===== src/rtl/bitwise_pipe.sv =====
// -----------------------------------------------------------------------------
// bitwise_pipe
//   Per-bit logic unit (AND/OR/XOR/NAND/NOR/XNOR/NOT a/pass a) feeding a
//   2-entry result FIFO with valid/ready handshakes on both sides.
//   The FIFO head is held in an output register, so y, out_valid and in_ready
//   are all registered. There is no combinational path from a/b/op to y, and
//   none from out_ready to in_ready.
//
//   Parameters
//     WIDTH      operand/result width, 1..64
//
//   Ports
//     clk        clock, rising edge
//     rst        synchronous active-high reset
//     in_valid   request present on a, b, op
//     in_ready   request can be accepted this cycle (registered, count < 2)
//     a, b       operands
//     op         000 AND, 001 OR, 010 XOR, 011 NAND, 100 NOR, 101 XNOR,
//                110 NOT a, 111 pass a
//     out_valid  result present on y
//     out_ready  consumer takes the result this cycle
//     y          head result (all zeros when the FIFO is empty)
//     zero, neg  result flags. These ports exist only when the macro
//                LOGIC_FLAGS_EN is defined. zero=1, neg=0 when the FIFO
//                is empty.
// -----------------------------------------------------------------------------
module bitwise_pipe #(
   parameter int WIDTH = 16
) (
   input  logic             clk,
   input  logic             rst,
   input  logic             in_valid,
   output logic             in_ready,
   input  logic [WIDTH-1:0] a,
   input  logic [WIDTH-1:0] b,
   input  logic [2:0]       op,
   output logic             out_valid,
   input  logic             out_ready,
`ifdef LOGIC_FLAGS_EN
   output logic [WIDTH-1:0] y,
   output logic             zero,
   output logic             neg
`else
   output logic [WIDTH-1:0] y
`endif
);

   function automatic logic [WIDTH-1:0] logic_op(input logic [2:0]       f,
                                                 input logic [WIDTH-1:0] x,
                                                 input logic [WIDTH-1:0] z);
      logic [WIDTH-1:0] r;
      case (f)
         3'b000:  r = x & z;
         3'b001:  r = x | z;
         3'b010:  r = x ^ z;
         3'b011:  r = ~(x & z);
         3'b100:  r = ~(x | z);
         3'b101:  r = ~(x ^ z);
         3'b110:  r = ~x;
         default: r = x;
      endcase
      return r;
   endfunction

   // ---- stage p0: operation evaluated on the incoming request ----
   logic [WIDTH-1:0] res_p0;
   logic             accept;
   logic             pop;

   // ---- stage p1: FIFO storage, pointers and registered head ----
   logic [WIDTH-1:0] mem_p1 [2];
   logic             wr_ptr_p1;
   logic             rd_ptr_p1;
   logic [1:0]       cnt_p1;
   logic             rdy_p1;
   logic             vld_p1;
   logic [WIDTH-1:0] y_p1;

   logic [1:0]       cnt_nx;
   logic             rd_nx;
   logic             head_is_new;
   logic [WIDTH-1:0] head_nx;

`ifdef LOGIC_FLAGS_EN
   logic             zmem_p1 [2];
   logic             nmem_p1 [2];
   logic             zero_p1;
   logic             neg_p1;
   logic             zhead_nx;
   logic             nhead_nx;
`endif

   always_comb begin
      res_p0 = logic_op(op, a, b);
      accept = in_valid && rdy_p1;
      pop    = vld_p1 && out_ready;
      cnt_nx = cnt_p1 + {1'b0, accept} - {1'b0, pop};
      rd_nx  = rd_ptr_p1 ^ pop;
      // The entry becoming head may be the one written on this very edge,
      // so it is bypassed from the operation result instead of read from mem.
      head_is_new = accept && (wr_ptr_p1 == rd_nx);
      head_nx     = head_is_new ? res_p0 : mem_p1[rd_nx];
`ifdef LOGIC_FLAGS_EN
      zhead_nx = head_is_new ? (res_p0 == '0) : zmem_p1[rd_nx];
      nhead_nx = head_is_new ? res_p0[WIDTH-1] : nmem_p1[rd_nx];
`endif
   end

   // Result storage is data only: it is never cleared. Reset still blocks
   // the write so that an accept coinciding with reset leaves no trace.
   always_ff @(posedge clk) begin
      if (accept && !rst) begin
         mem_p1[wr_ptr_p1] <= res_p0;
`ifdef LOGIC_FLAGS_EN
         zmem_p1[wr_ptr_p1] <= (res_p0 == '0);
         nmem_p1[wr_ptr_p1] <= res_p0[WIDTH-1];
`endif
      end
   end

   always_ff @(posedge clk) begin
      if (rst) begin
         cnt_p1    <= 2'd0;
         wr_ptr_p1 <= 1'b0;
         rd_ptr_p1 <= 1'b0;
         rdy_p1    <= 1'b1;
         vld_p1    <= 1'b0;
         y_p1      <= '0;
`ifdef LOGIC_FLAGS_EN
         zero_p1   <= 1'b1;
         neg_p1    <= 1'b0;
`endif
      end else begin
         cnt_p1    <= cnt_nx;
         wr_ptr_p1 <= wr_ptr_p1 ^ accept;
         rd_ptr_p1 <= rd_nx;
         rdy_p1    <= (cnt_nx != 2'd2);
         vld_p1    <= (cnt_nx != 2'd0);
         y_p1      <= (cnt_nx != 2'd0) ? head_nx : '0;
`ifdef LOGIC_FLAGS_EN
         zero_p1   <= (cnt_nx != 2'd0) ? zhead_nx : 1'b1;
         neg_p1    <= (cnt_nx != 2'd0) ? nhead_nx : 1'b0;
`endif
      end
   end

   assign in_ready  = rdy_p1;
   assign out_valid = vld_p1;
   assign y         = y_p1;
`ifdef LOGIC_FLAGS_EN
   assign zero      = zero_p1;
   assign neg       = neg_p1;
`endif

endmodule


===== config.mk =====
export PLATFORM = asap7
export DESIGN_NAME = bitwise_pipe
export DESIGN_NICKNAME = d
export VERILOG_FILES = /design/src/rtl/bitwise_pipe.sv
export SDC_FILE = /design/constraint.sdc
export NUM_CORES = 1
export LEC_CHECK = 0
export ABC_AREA = 1
export BUFFER_PORTS_ARGS = -buffer_cell BUFx2_ASAP7_75t_R
export CORE_ASPECT_RATIO = 1.1
export CORE_MARGIN = 1
export CORE_UTILIZATION = 54
export CORNER = BC
export DETAILED_ROUTE_END_ITERATION = 7
export HOLD_SLACK_MARGIN = 6.0
export PLACE_DENSITY = 0.84
export SLEW_MARGIN = 20
export SYNTH_ARGS = -nofsm -noshare
export SYNTH_HDL_FRONTEND = slang
export SYNTH_SLANG_ARGS = --single-unit

===== constraint.sdc =====
# times in ps, capacitances in fF
create_clock -name clk -period 198 [get_ports clk]
set_input_delay 9.9 -clock clk [delete_from_list [all_inputs] [get_ports clk]]
set_output_delay 9.9 -clock clk [all_outputs]
set_load 10 [all_outputs]

* Word-level counts from Yosys, hierarchy flattened
Memories as Yosys holds them, arrays and structs flattened. A register that Yosys moved wholly into a read port is not among the register bits. Index checks and enable logic that the tools add are counted.
Storage, ports and cells: bits in registers 6, latch bits 0, bits in writable memories 32, bits in read-only memories 0, bits of input ports 39, output and inout bits 18, word-level logic and storage cells 35, memories kept 1
Operators by class: add/subtract/negate cells 2, multiply operators 0, div/mod/pow operators 0, order comparisons 0, equal/unequal tests 7, shift operators 0, mux-type cells 3, bitwise gates (word level) 10, reduce and logical (&&, ||, !) cells 7
Memories:
- mem_p1 | words 2, bits a word 16, read ports 1, clocked after memory_dff 1, write ports 1, line 71 | logic [WIDTH-1:0] mem_p1 [2];
Operators by type and width (number):
- 16-bit case mux with 7 select lines | 1
- 16-bit inverter | 4
- 16-bit AND | 1
- 16-bit OR | 1
- 16-bit XOR | 1
- 3-bit equality test, second input constant | 3
- 3-bit by 2-bit equality test with 1-bit output, second input constant | 2
- 3-bit by 1-bit equality test with 1-bit output, second input constant | 1
- 1-bit logical AND | 3
- 3-bit logical NOT | 1
- 2-bit by 1-bit adder with 2-bit output | 1
- 1-bit two-way mux | 2
- 2-bit inequality test, second input constant | 1
- 2-bit nonzero test | 1
- 2-bit OR reduction | 1
- 2-bit by 1-bit subtractor with 2-bit output | 1
- 1-bit XOR | 2
- 1-bit logical NOT | 1
- 1-bit inverter | 1

* Logic depth before layout (Yosys ltp)
Gate-level depths: netlist (run 1).
depth in word-level cells 6, mapped depth 11, mapped depth without buffers 8

* Least setup slack after synthesis (run 1)
OpenSTA, ideal clock, no wires.
path kind reg-to-reg, from register vld_p1 (netlist: out_valid), to register y_p1[0] (netlist: y[0]), read port of mem_p1, library setup time 14.9 ps, data arrival time 195.4 ps, required time 183.1 ps, setup slack -12.3 ps, stages on the path, launching flop included 10, path buffers 1, period minus slack after synthesis 210.3 ps, cells stage by stage DFFHQNx1 > INVx4 > AOI21x1 > INVx2 > AOI21x1 > INVx2 > NAND2x1 > AOI21x1 > BUFx6f > AOI21x1
Between the ends: word-level cells in the longest chain between the ends 5, elaborated cells between the ends (all ways) 6, those cells by class add/sub: 1; bitwise: 2; reduce/logical: 3
RTL lines:
- start, declared | line 76 | logic vld_p1;
- start signal, assigned | line 138 | vld_p1 <= (cnt_nx != 2'd0);
- 1-bit logical AND * | line 96 | pop = vld_p1 && out_ready;
- 2-bit by 1-bit subtractor with 2-bit output | line 97 | cnt_nx = cnt_p1 + {1'b0, accept} - {1'b0, pop};
- 2-bit nonzero test | line 139 | y_p1 <= (cnt_nx != 2'd0) ? head_nx : '0;
- 1-bit inverter (no source line)
- 2-bit OR reduction (no source line)
- end, declared | line 77 | logic [WIDTH-1:0] y_p1;
Mark *: on every way between the ends. The rest lies on a longest branch, timed or not. A chain may end at the register's enable or synchronous reset.

* Final worst setup path (run 1)
from register vld_p1 (netlist: out_valid), to register y_p1[15] (netlist: y[15]), read port of mem_p1
Same word-level chain as after synthesis.

==> flow_summary.json, run 1 <==
{
  "ant_nets": 0,
  "cp.arrival_ps": 224,
  "dp_hpwl_um": 979,
  "drt_first_pass_iters": 2,
  "io_pins": 57,
  "synth_flop_cell": "DFFHQNx1",
  "wl_per_cell_um": 1.56,
  "clockBufferDepth": 2,
  "clock_latency_ps": 45,
  "setup_tns_ps": 0,
  "clock-sinks": 54,
  "die_area_sq_um": 176,
  "hp-class": "in2reg",
  "cp_max_fo": 13,
  "max_freq_mhz": 5290,
  "grt_usage_pct": 8.55,
  "setup_ws_ps": 9.05,
  "grt_pass1_vias": 4741,
  "fp.dieW_um": 12.7,
  "synthAdderAreaFrac_pct": 0,
  "worst_clock_skew_ps": 3.36,
  "syn_nets": 658,
  "worst_setup_path_end_kind": "flop",
  "fin_crit_ps": 189,
  "fin_crit_sh_pct": 95.4,
  "fp.dieH_um": 13.8,
  "ff2ff_setup_slack_ps": 9,
  "power.leakage_nw": 46.3,
  "placed_cell_area_sq_um": 75.0,
  "setup_violations": 0,
  "grt.overflow.total": 0,
  "fin_nets": 722,
  "synth_compound_area_share_pct": 20.3,
  "maxSlewViolCount": 0,
  "cp-start-kind": "flop",
  "grt_pass1_wl_mm": 2.04,
  "finalPower_mw": 2.37,
  "r2r-end": "y[15]",
  "fillers": 679,
  "fin_area_sq_um": 76.4,
  "synthSimpleGateAreaFrac_pct": 46.1,
  "worstHoldPathCells": 6,
  "num_rows": 43,
  "worstSetupPathType": "reg2reg",
  "tightest_slew_ps": 90.9,
  "yosysMostFrequentCell": "NOR2x1",
  "drt-vias-per-instance": 6.37,
  "reg2reg_depth": 9,
  "drc": 0,
  "synthTopCellsByArea": "NOR2x1, DFFHQNx1, OAI21x1, NAND2x1, AOI21x1",
  "slew_headroom_pct": 71.6,
  "synth_top_area_share_pct": 24.9,
  "r2r_start": "out_valid",
  "syn-instance-count": 619,
  "syn_to_final_growth_pct": 11.5,
  "synth_comb_area_leader": "simple AND/OR/NAND/NOR gates",
  "routed_wl_mm": 1.20,
  "ys_ff_latch": 54,
  "cp-startpoint": "out_valid",
  "vias": 4902,
  "cp.required_ps": 233,
  "cts_tree": "done",
  "clk_pin_slew_ps": 22,
  "power_density_nw_per_um2": 31000,
  "drive_gt1_share_pct": 20.8,
  "initial_core_util_pct": 55.2,
  "rsz0062_at_grt": "no",
  "synthArstFlopShare_pct": 0,
  "core_area_sq_um": 124,
  "cts_buffers": 5,
  "syn_area_sq_um": 68.6,
  "min_from": "a[13]",
  "syn_avg_cell_area_sq_um": 0.111,
  "yosys.area.top_type": "NOR2x1",
  "hold_violations": 0,
  "yosysSeqAreaShare_pct": 23.0,
  "drt_iter0_drc": 74,
  "place_congestion": 0.530,
  "hold_end": "y[13]",
  "htreeDepth": 2,
  "antenna_cells": 0,
  "ys_types": 25,
  "ys_warn_count": 1,
  "port_buffers": 56,
  "outcome": "finished clean",
  "synth_common_cells": "NOR2x1, NAND2x1, OAI21x1",
  "synth_xor_area_share_pct": 2.10,
  "maxCapViolations": 0,
  "cts_setup_buffers": 0,
  "place_ws_ps": 14.5,
  "grt_max_degree": 33,
  "hold_ws_ps": 8.51,
  "root_buffer": "BUFx4",
  "max-vdd-ir-drop_mv": 16.3
}
==> cells by family (layout without fill, tap and decap cells) <==
| family | after synthesis | after routing |
|---|---|---|
| XOR/XNOR | 9 | 9 |
| AO/OA/AOI/OAI | 120 | 120 |
| buffers and inverters | 95 | 160 |
| AND/OR/NAND/NOR | 341 | 341 |
| flip-flops | 54 | 54 |
==> sequential cells by signal, summed over array words and instances (netlist names) <==
register and flops:
mem_p1 32, y 16, cnt_p1 2, in_ready 1
out_valid 1, rd_ptr_p1 1, wr_ptr_p1 1
==> metal layers <==
layer  vias to the layer above  wire length, um  global-route usage [%]
M7                           -                0                       0
M6                           0                0                       0
M5                           0               31                    2.13
M4                          31              103                    2.14
M3                         208              623                    18.7
M2                        2597              446                    18.3
M1                        2066                -                       -
==> report_power, final <==
part | internal, mW | leakage (nW) | switching (mW)
registers | 0.755 | 8.42 | 0.116
clock network | 0.103 | 0.756 | 0.143
logic | 0.437 | 37.1 | 0.820
==> placed cells by master (no fill, tap or decap), types with 6 or more instances in the layout <==
cell	n
NOR2x1	195
NAND2x1	80
OAI21x1	65
BUFx2	63
INVx1	57
DFFHQNx1	53
AOI21x1	41
AND2x2	18
AND4x1	14
BUFx3	14
NOR3x1	13
AND3x1	8
XNOR2x2	8
AO21x1	8
BUFx6f	8
AOI22x1	6
==> worst max path at each step <==
stage / to / depth (start not counted)
3_5_place_dp: y[13] / 9
6_report: y[15] / 9
3_3_place_gp: y[7] / 9
2_1_floorplan: y[0] / 9
5_1_grt: y[15] / 9
4_1_cts: y[15] / 9
==> what timing repair did <==
item                      4_1_cts  5_1_grt
gates resized for setup         0        0
hold endpoints to repair       13        0
hold buffers                    7        0
==> through the flow <==
stage	instances	util [%]
floorplan	619	-
global placement	755	60.4
detailed placement	755	60.4
CTS	770	61.6
global route	770	61.6
finish	770	61.6
==> cell type report <==
cell class | instances | area, sq um | share of cell area (%)
Clock buffer | 6 | 0.744 | 0.973
Clock inverter | 2 | 0.190 | 0.248
Inverter | 67 | 3.19 | 4.18
Multi-Input combinational cell | 470 | 47.1 | 61.6
Sequential cell | 54 | 15.8 | 20.6
Tap cell | 86 | 2.51 | 3.28
Timing Repair Buffer | 85 | 6.98 | 9.14
==> worst max-delay path: stages, from the launching register on <==
cell,delay [ps]
DFFHQNx2,54
INVx5,12
AOI21x1,15
INVx2,9
AOI21x1,18
INVx2,8
NAND2x1,11
AOI21x1,12
BUFx6f,21
AOI21x1,14
Power figures use the tool's default switching activity.
==> run 2: changes to the inputs <==
- ABC_AREA: 1 -> unset
- CORE_UTILIZATION: 54 -> 53
==> run 2 against run 1 <==
Net effect: die area shrank 17%; sequential share of layout area grew 5.3 points; final cell count shrank 20%; worst setup slack gained 2.5 ps; register-to-register slack gained 2 ps; largest power group unchanged; highest routed layer unchanged.
==> flow_summary.json, run 2 <==
{
  "ant_nets": 0,
  "worst_setup_path_end_kind": "flop",
  "synthArstFlopShare_pct": 0,
  "clock_latency_ps": 43,
  "synthTopCellsByArea": "DFFHQNx1, OA211x2, OA21x2, NAND2x1, AND2x2",
  "yosysMostFrequentCell": "INVx1",
  "ys_warn_count": 1,
  "syn_avg_cell_area_sq_um": 0.113,
  "final_cell_mix": "BUFx2, INVx1, DFFHQNx1",
  "synth_compound_area_share_pct": 31.4,
  "syn-instance-count": 478,
  "worstSetupPathType": "reg2reg",
  "combinationalPowerShare_pct": 53.3,
  "cp-start-kind": "flop",
  "hp-class": "in2reg",
  "grt_max_degree": 47,
  "max_stage_delay_ps": 45,
  "fin_crit_sh_pct": 94.2,
  "clockPowerShare_pct": 8.0,
  "outcome": "finished clean",
  "fin_nets": 576,
  "final_cells": 614,
  "grt.overflow.total": 0,
  "fp.dieW_um": 11.6,
  "fillers": 518,
  "largest_reg_flops": 32,
  "cts_setup_buffers": 0,
  "drt_first_pass_iters": 4,
  "root_buffer": "BUFx2",
  "cts_tree": "done",
  "max-vdd-ir-drop_mv": 12.3,
  "ys_types": 25,
  "drive_gt1_share_pct": 46.3,
  "io_pins": 57,
  "rsz0062_at_grt": "no",
  "place_congestion": 0.513,
  "fin_crit_ps": 186,
  "synth_common_cells": "INVx1, DFFHQNx1, OA21x2",
  "clockBufferDepth": 2,
  "routed_wl_um": 959,
  "syn_area_sq_um": 53.9,
  "yosysSeqAreaShare_pct": 29.2,
  "dp_cells": 599,
  "path_buf_inv": 1,
  "htreeDepth": 2,
  "synth_flop_cell": "DFFHQNx1",
  "slowest_stage": "DFFHQNx1",
  "grt_usage_pct": 8.01,
  "cp_max_fo": 12,
  "hold_violations": 0,
  "finalPower_mw": 2.22,
  "cp.required_ps": 233,
  "synth_top_area_share_pct": 29.2,
  "regMostFlops": "mem_p1",
  "clk_pin_slew_ps": 32,
  "port_buffers": 56,
  "num_rows": 38,
  "vias": 4148,
  "antenna_cells": 0,
  "intPower_mw": 1.38,
  "drc": 0,
  "cp.arrival_ps": 222,
  "power_density_nw_per_um2": 36500,
  "synth_xor_area_share_pct": 1.19,
  "ys_ff_latch": 54,
  "tightest_slew_ps": 66.6,
  "wl_per_cell_um": 1.56,
  "cts_buffers": 5,
  "setup_tns_ps": 0,
  "maxSlewViolCount": 0,
  "power.leakage_nw": 37.9,
  "crit_family": "compound AO/OA/AOI/OAI gates",
  "worst_clock_skew_ps": 3.75,
  "initial_core_util_pct": 54.9,
  "switching_share_pct": 37.9,
  "clock-sinks": 54,
  "syn_to_final_growth_pct": 12.9,
  "grt_pass1_wl_mm": 1.62,
  "layout_commonest_cell": "BUFx2",
  "synthAdderAreaFrac_pct": 0,
  "setup_violations": 0,
  "fp.dieH_um": 12.6,
  "path_cells": "OR3x1 > AO21x1 > AO21x2 > BUFx3 > NOR2x1 > OA21x2",
  "dp_hpwl_um": 715,
  "max_freq_mhz": 5360,
  "seqPwrFrac_pct": 38.8,
  "drt-vias-per-instance": 6.76,
  "slew_headroom_pct": 79.2,
  "grt_pass1_vias": 3921,
  "drt_iter0_drc": 139,
  "p_switching_mw": 0.842,
  "core_area_sq_um": 98.1,
  "final_core_util_pct": 62.0,
  "synthSimpleGateAreaFrac_pct": 27.2,
  "yosys.area.top_type": "DFFHQNx1",
  "maxCapViolations": 0,
  "syn_nets": 517,
  "synth_comb_area_leader": "compound AO/OA/AOI/OAI gates",
  "die_area_sq_um": 146
}
-- run 2: cell count changes after synthesis, sizes merged, moves of 15 or more --
| cell | delta |
|---|---|
| OR4 | +16 |
| OA211 | +47 |
| AND3 | +24 |
| NAND2 | -45 |
| OAI21 | -63 |
| AOI21 | -24 |
| AO221 | +15 |
| AND2 | +15 |
| NOR2 | -175 |
| OA21 | +49 |
-- run 2: what timing repair did --
action / CTS / global route
endpoints found under the hold margin: 10 / 0
hold buffers: 6 / 0
gates resized for setup: 0 / 1
setup endpoints to repair: 0 / 15
-- run 2: cell type report --
type	count	area (sq um)	area share, %
Clock inverter	1	0.0729	0.120
Timing Repair Buffer	83	6.71	11.0
Sequential cell	54	15.7	25.9
Tap cell	76	2.22	3.64
Inverter	72	3.24	5.32
Clock buffer	7	0.510	0.839
Multi-Input combinational cell	321	32.4	53.2
-- run 2: cell families (layout without fill, tap and decap cells) --
logic type | Yosys count | count (layout)
AO/OA/AOI/OAI | 152 | 153
XOR/XNOR | 4 | 4
buffers and inverters | 104 | 163
flip-flops | 54 | 54
AND/OR/NAND/NOR | 164 | 164
-- run 2: path summary, 6_finish.rpt --
path / cells past startpoint / end / slack, ps / start
hold / removal: 4 / out_valid / 6 / rst
hold reg to reg: 2 / mem_p1[1][14] / 47 / mem_p1[1][14]
setup / recovery: 6 / y[7] / 12 / out_valid
setup reg to reg: 6 / y[7] / 12 / out_valid
-- run 2: tightest hold or removal path, stage by stage --
cell     delay [ps]
BUFx2            10
BUFx2            17
AOI21x1           8
BUFx6f           16
-- run 2: metrics by stage --
stage	instance area, sq um	hold WS (ps)	worst slack [ps]
after floorplan	53.9	23.2	1.31
after global placement	59.7	31.6	4.39
after detailed placement	59.7	32.4	1.31
after CTS	60.7	6.63	1.48
after global routing	60.8	6.68	6.23
final	60.8	6.41	11.5
-- run 2: metal layers --
layer	up-vias	routed length, um	GRT usage (%)
M3	183	491	17.3
M1	1753	-	-
M6	0	0	0
M5	0	28	2.21
M7	-	0	0
M4	26	76	2.24
M2	2186	363	16.9
-- run 2: power by group through the flow --
stage	sequential, mW	combinational [mW]	clock (mW)
floorplan	0.874	1.01	0
global placement	0.880	1.16	0
detailed placement	0.883	1.18	0
CTS	0.864	1.18	0.178
global route	0.872	1.23	0.188
finish	0.862	1.18	0.177
==> run 3: changes to the inputs <==
- CORE_UTILIZATION: 53 -> 54
- CTS_BUF_LIST: unset -> BUFx8_ASAP7_75t_R
- PLACE_DENSITY: 0.84 -> 0.85
==> run 3 against run 2 <==
Net effect: wire length is 0.31% lower; final cell count is 1.6% lower; via count is 1.1% lower.
==> flow_summary.json, run 3 (synthesis results as in run 2) <==
{
  "fin_nets": 566,
  "cts_resized": 0,
  "power.leakage_nw": 37.8,
  "worst_clock_skew_ps": 2.10,
  "layout_commonest_cell": "INVx1",
  "setup_violations": 0,
  "final_core_util_pct": 62.5,
  "root_buffer": "BUFx8",
  "dp_hpwl_um": 698,
  "num_rows": 38,
  "fin_crit_sh_pct": 99.6,
  "clockBufferDepth": 2,
  "ff2ff_setup_slack_ps": 0.8,
  "cp.required_ps": 234,
  "drt_iter0_drc": 167,
  "ant_nets": 0,
  "outcome": "finished clean",
  "grt_max_degree": 34,
  "fillers": 527,
  "drive_gt1_share_pct": 45.3,
  "dp_cells": 593,
  "place_ws_ps": 6.15,
  "die_area_sq_um": 144,
  "max_freq_mhz": 5070,
  "cp-start-kind": "flop",
  "r2r-end": "y[12]",
  "rsz0062_at_grt": "no",
  "drc": 0,
  "critPathCapture": "y[12]",
  "power_density_nw_per_um2": 38000,
  "vias": 4102,
  "multi_input_area_sq_um": 32.3,
  "maxCapViolations": 0,
  "cts_buffers": 5,
  "worst_setup_path_end_kind": "flop",
  "cp-startpoint": "rd_ptr_p1",
  "grt_pass1_wl_mm": 1.59,
  "placed_cell_area_sq_um": 59.2,
  "hold_ws_ps": 9.45,
  "slew_headroom_pct": 79.0,
  "cts_tree": "done",
  "largest_reg_flops": 32,
  "core_area_sq_um": 97.0,
  "clk_pin_slew_ps": 15,
  "fin_crit_ps": 197,
  "grt_pass1_vias": 3847,
  "hold_violations": 0,
  "maxSlewViolCount": 0,
  "cp.arrival_ps": 233,
  "fp.dieH_um": 12.5,
  "max-vdd-ir-drop_mv": 13.3,
  "drt-vias-per-instance": 6.79,
  "drt_first_pass_iters": 4,
  "syn_to_final_growth_pct": 12.5,
  "io_pins": 57,
  "clock-sinks": 54,
  "fp.dieW_um": 11.5,
  "seq_area_sq_um": 15.7,
  "grt_usage_pct": 8.15,
  "fin_area_sq_um": 60.6,
  "antenna_cells": 0,
  "routed_wl_um": 956,
  "grt.overflow.total": 0,
  "place_congestion": 0.500,
  "clock_latency_ps": 38,
  "setup_tns_ps": 0,
  "initial_core_util_pct": 55.6,
  "hp-class": "in2reg",
  "htreeDepth": 2,
  "setup_ws_ps": 0.834,
  "reg2reg_depth": 6,
  "regMostFlops": "mem_p1",
  "port_buffers": 56,
  "final_cells": 604,
  "final_cell_mix": "INVx1, BUFx2, DFFHQNx1",
  "tightest_slew_ps": 67.3,
  "wl_per_cell_um": 1.58,
  "cp_max_fo": 31,
  "finalPower_mw": 2.30,
  "worstSetupPathType": "reg2reg",
  "r2r_start": "rd_ptr_p1"
}
## run 3: cell types whose count changed in the layout (fill, tap and decap cells not counted), sizes merged
cell,previous run,this run
AO21,20,19
BUF,90,79
INV,73,75
## run 3: critical path, cell delays in order, from the launching register on
cell      delay [ps]
DFFHQNx1          42
OR3x1             30
AO21x1            21
AO21x2            20
BUFx6f            20
OA211x2           36
OA21x2            17
## run 3: worst min path at each step
| stage | startpoint | endpoint | slack [ps] | cells past startpoint |
|---|---|---|---|---|
| after global placement | rst | cnt_p1[0] | 32 | 2 |
| after CTS | in_valid | wr_ptr_p1 | 9 | 4 |
| final | a[14] | mem_p1[1][14] | 9 | 4 |
| after floorplan | a[14] | mem_p1[1][14] | 23 | 2 |
| after detailed placement | rst | cnt_p1[0] | 32 | 2 |
| after global routing | in_valid | wr_ptr_p1 | 10 | 4 |
## run 3: what timing repair did
| item | in CTS | in global routing |
|---|---|---|
| setup buffers | 0 | 0 |
| hold buffers | 3 | 0 |
| hold endpoints to repair | 7 | 0 |
## run 3: final cells by class
class                           count  share of cell area (%)
Multi-Input combinational cell    320                    53.2
Sequential cell                    54                    26.0
Timing Repair Buffer               74                    9.84
Inverter                           72                    5.34
Tap cell                           76                    3.66
Clock buffer                        5                    1.44
Clock inverter                      3                   0.505
## run 3: per-layer routing
| metal | up-vias | wire length [um] | GRT usage (%) |
|---|---|---|---|
| M2 | 2155 | 356 | 16.9 |
| M7 | - | 0 | 0 |
| M6 | 0 | 0 | 0 |
| M3 | 188 | 489 | 18.2 |
| M5 | 0 | 28 | 1.94 |
| M4 | 28 | 81 | 2.18 |
| M1 | 1731 | - | - |
## run 3: where the power goes
part / total [mW] / switching (mW) / internal, mW
sequential: 0.863 / 0.0904 / 0.773
clock: 0.277 / 0.150 / 0.127
combinational: 1.16 / 0.616 / 0.544
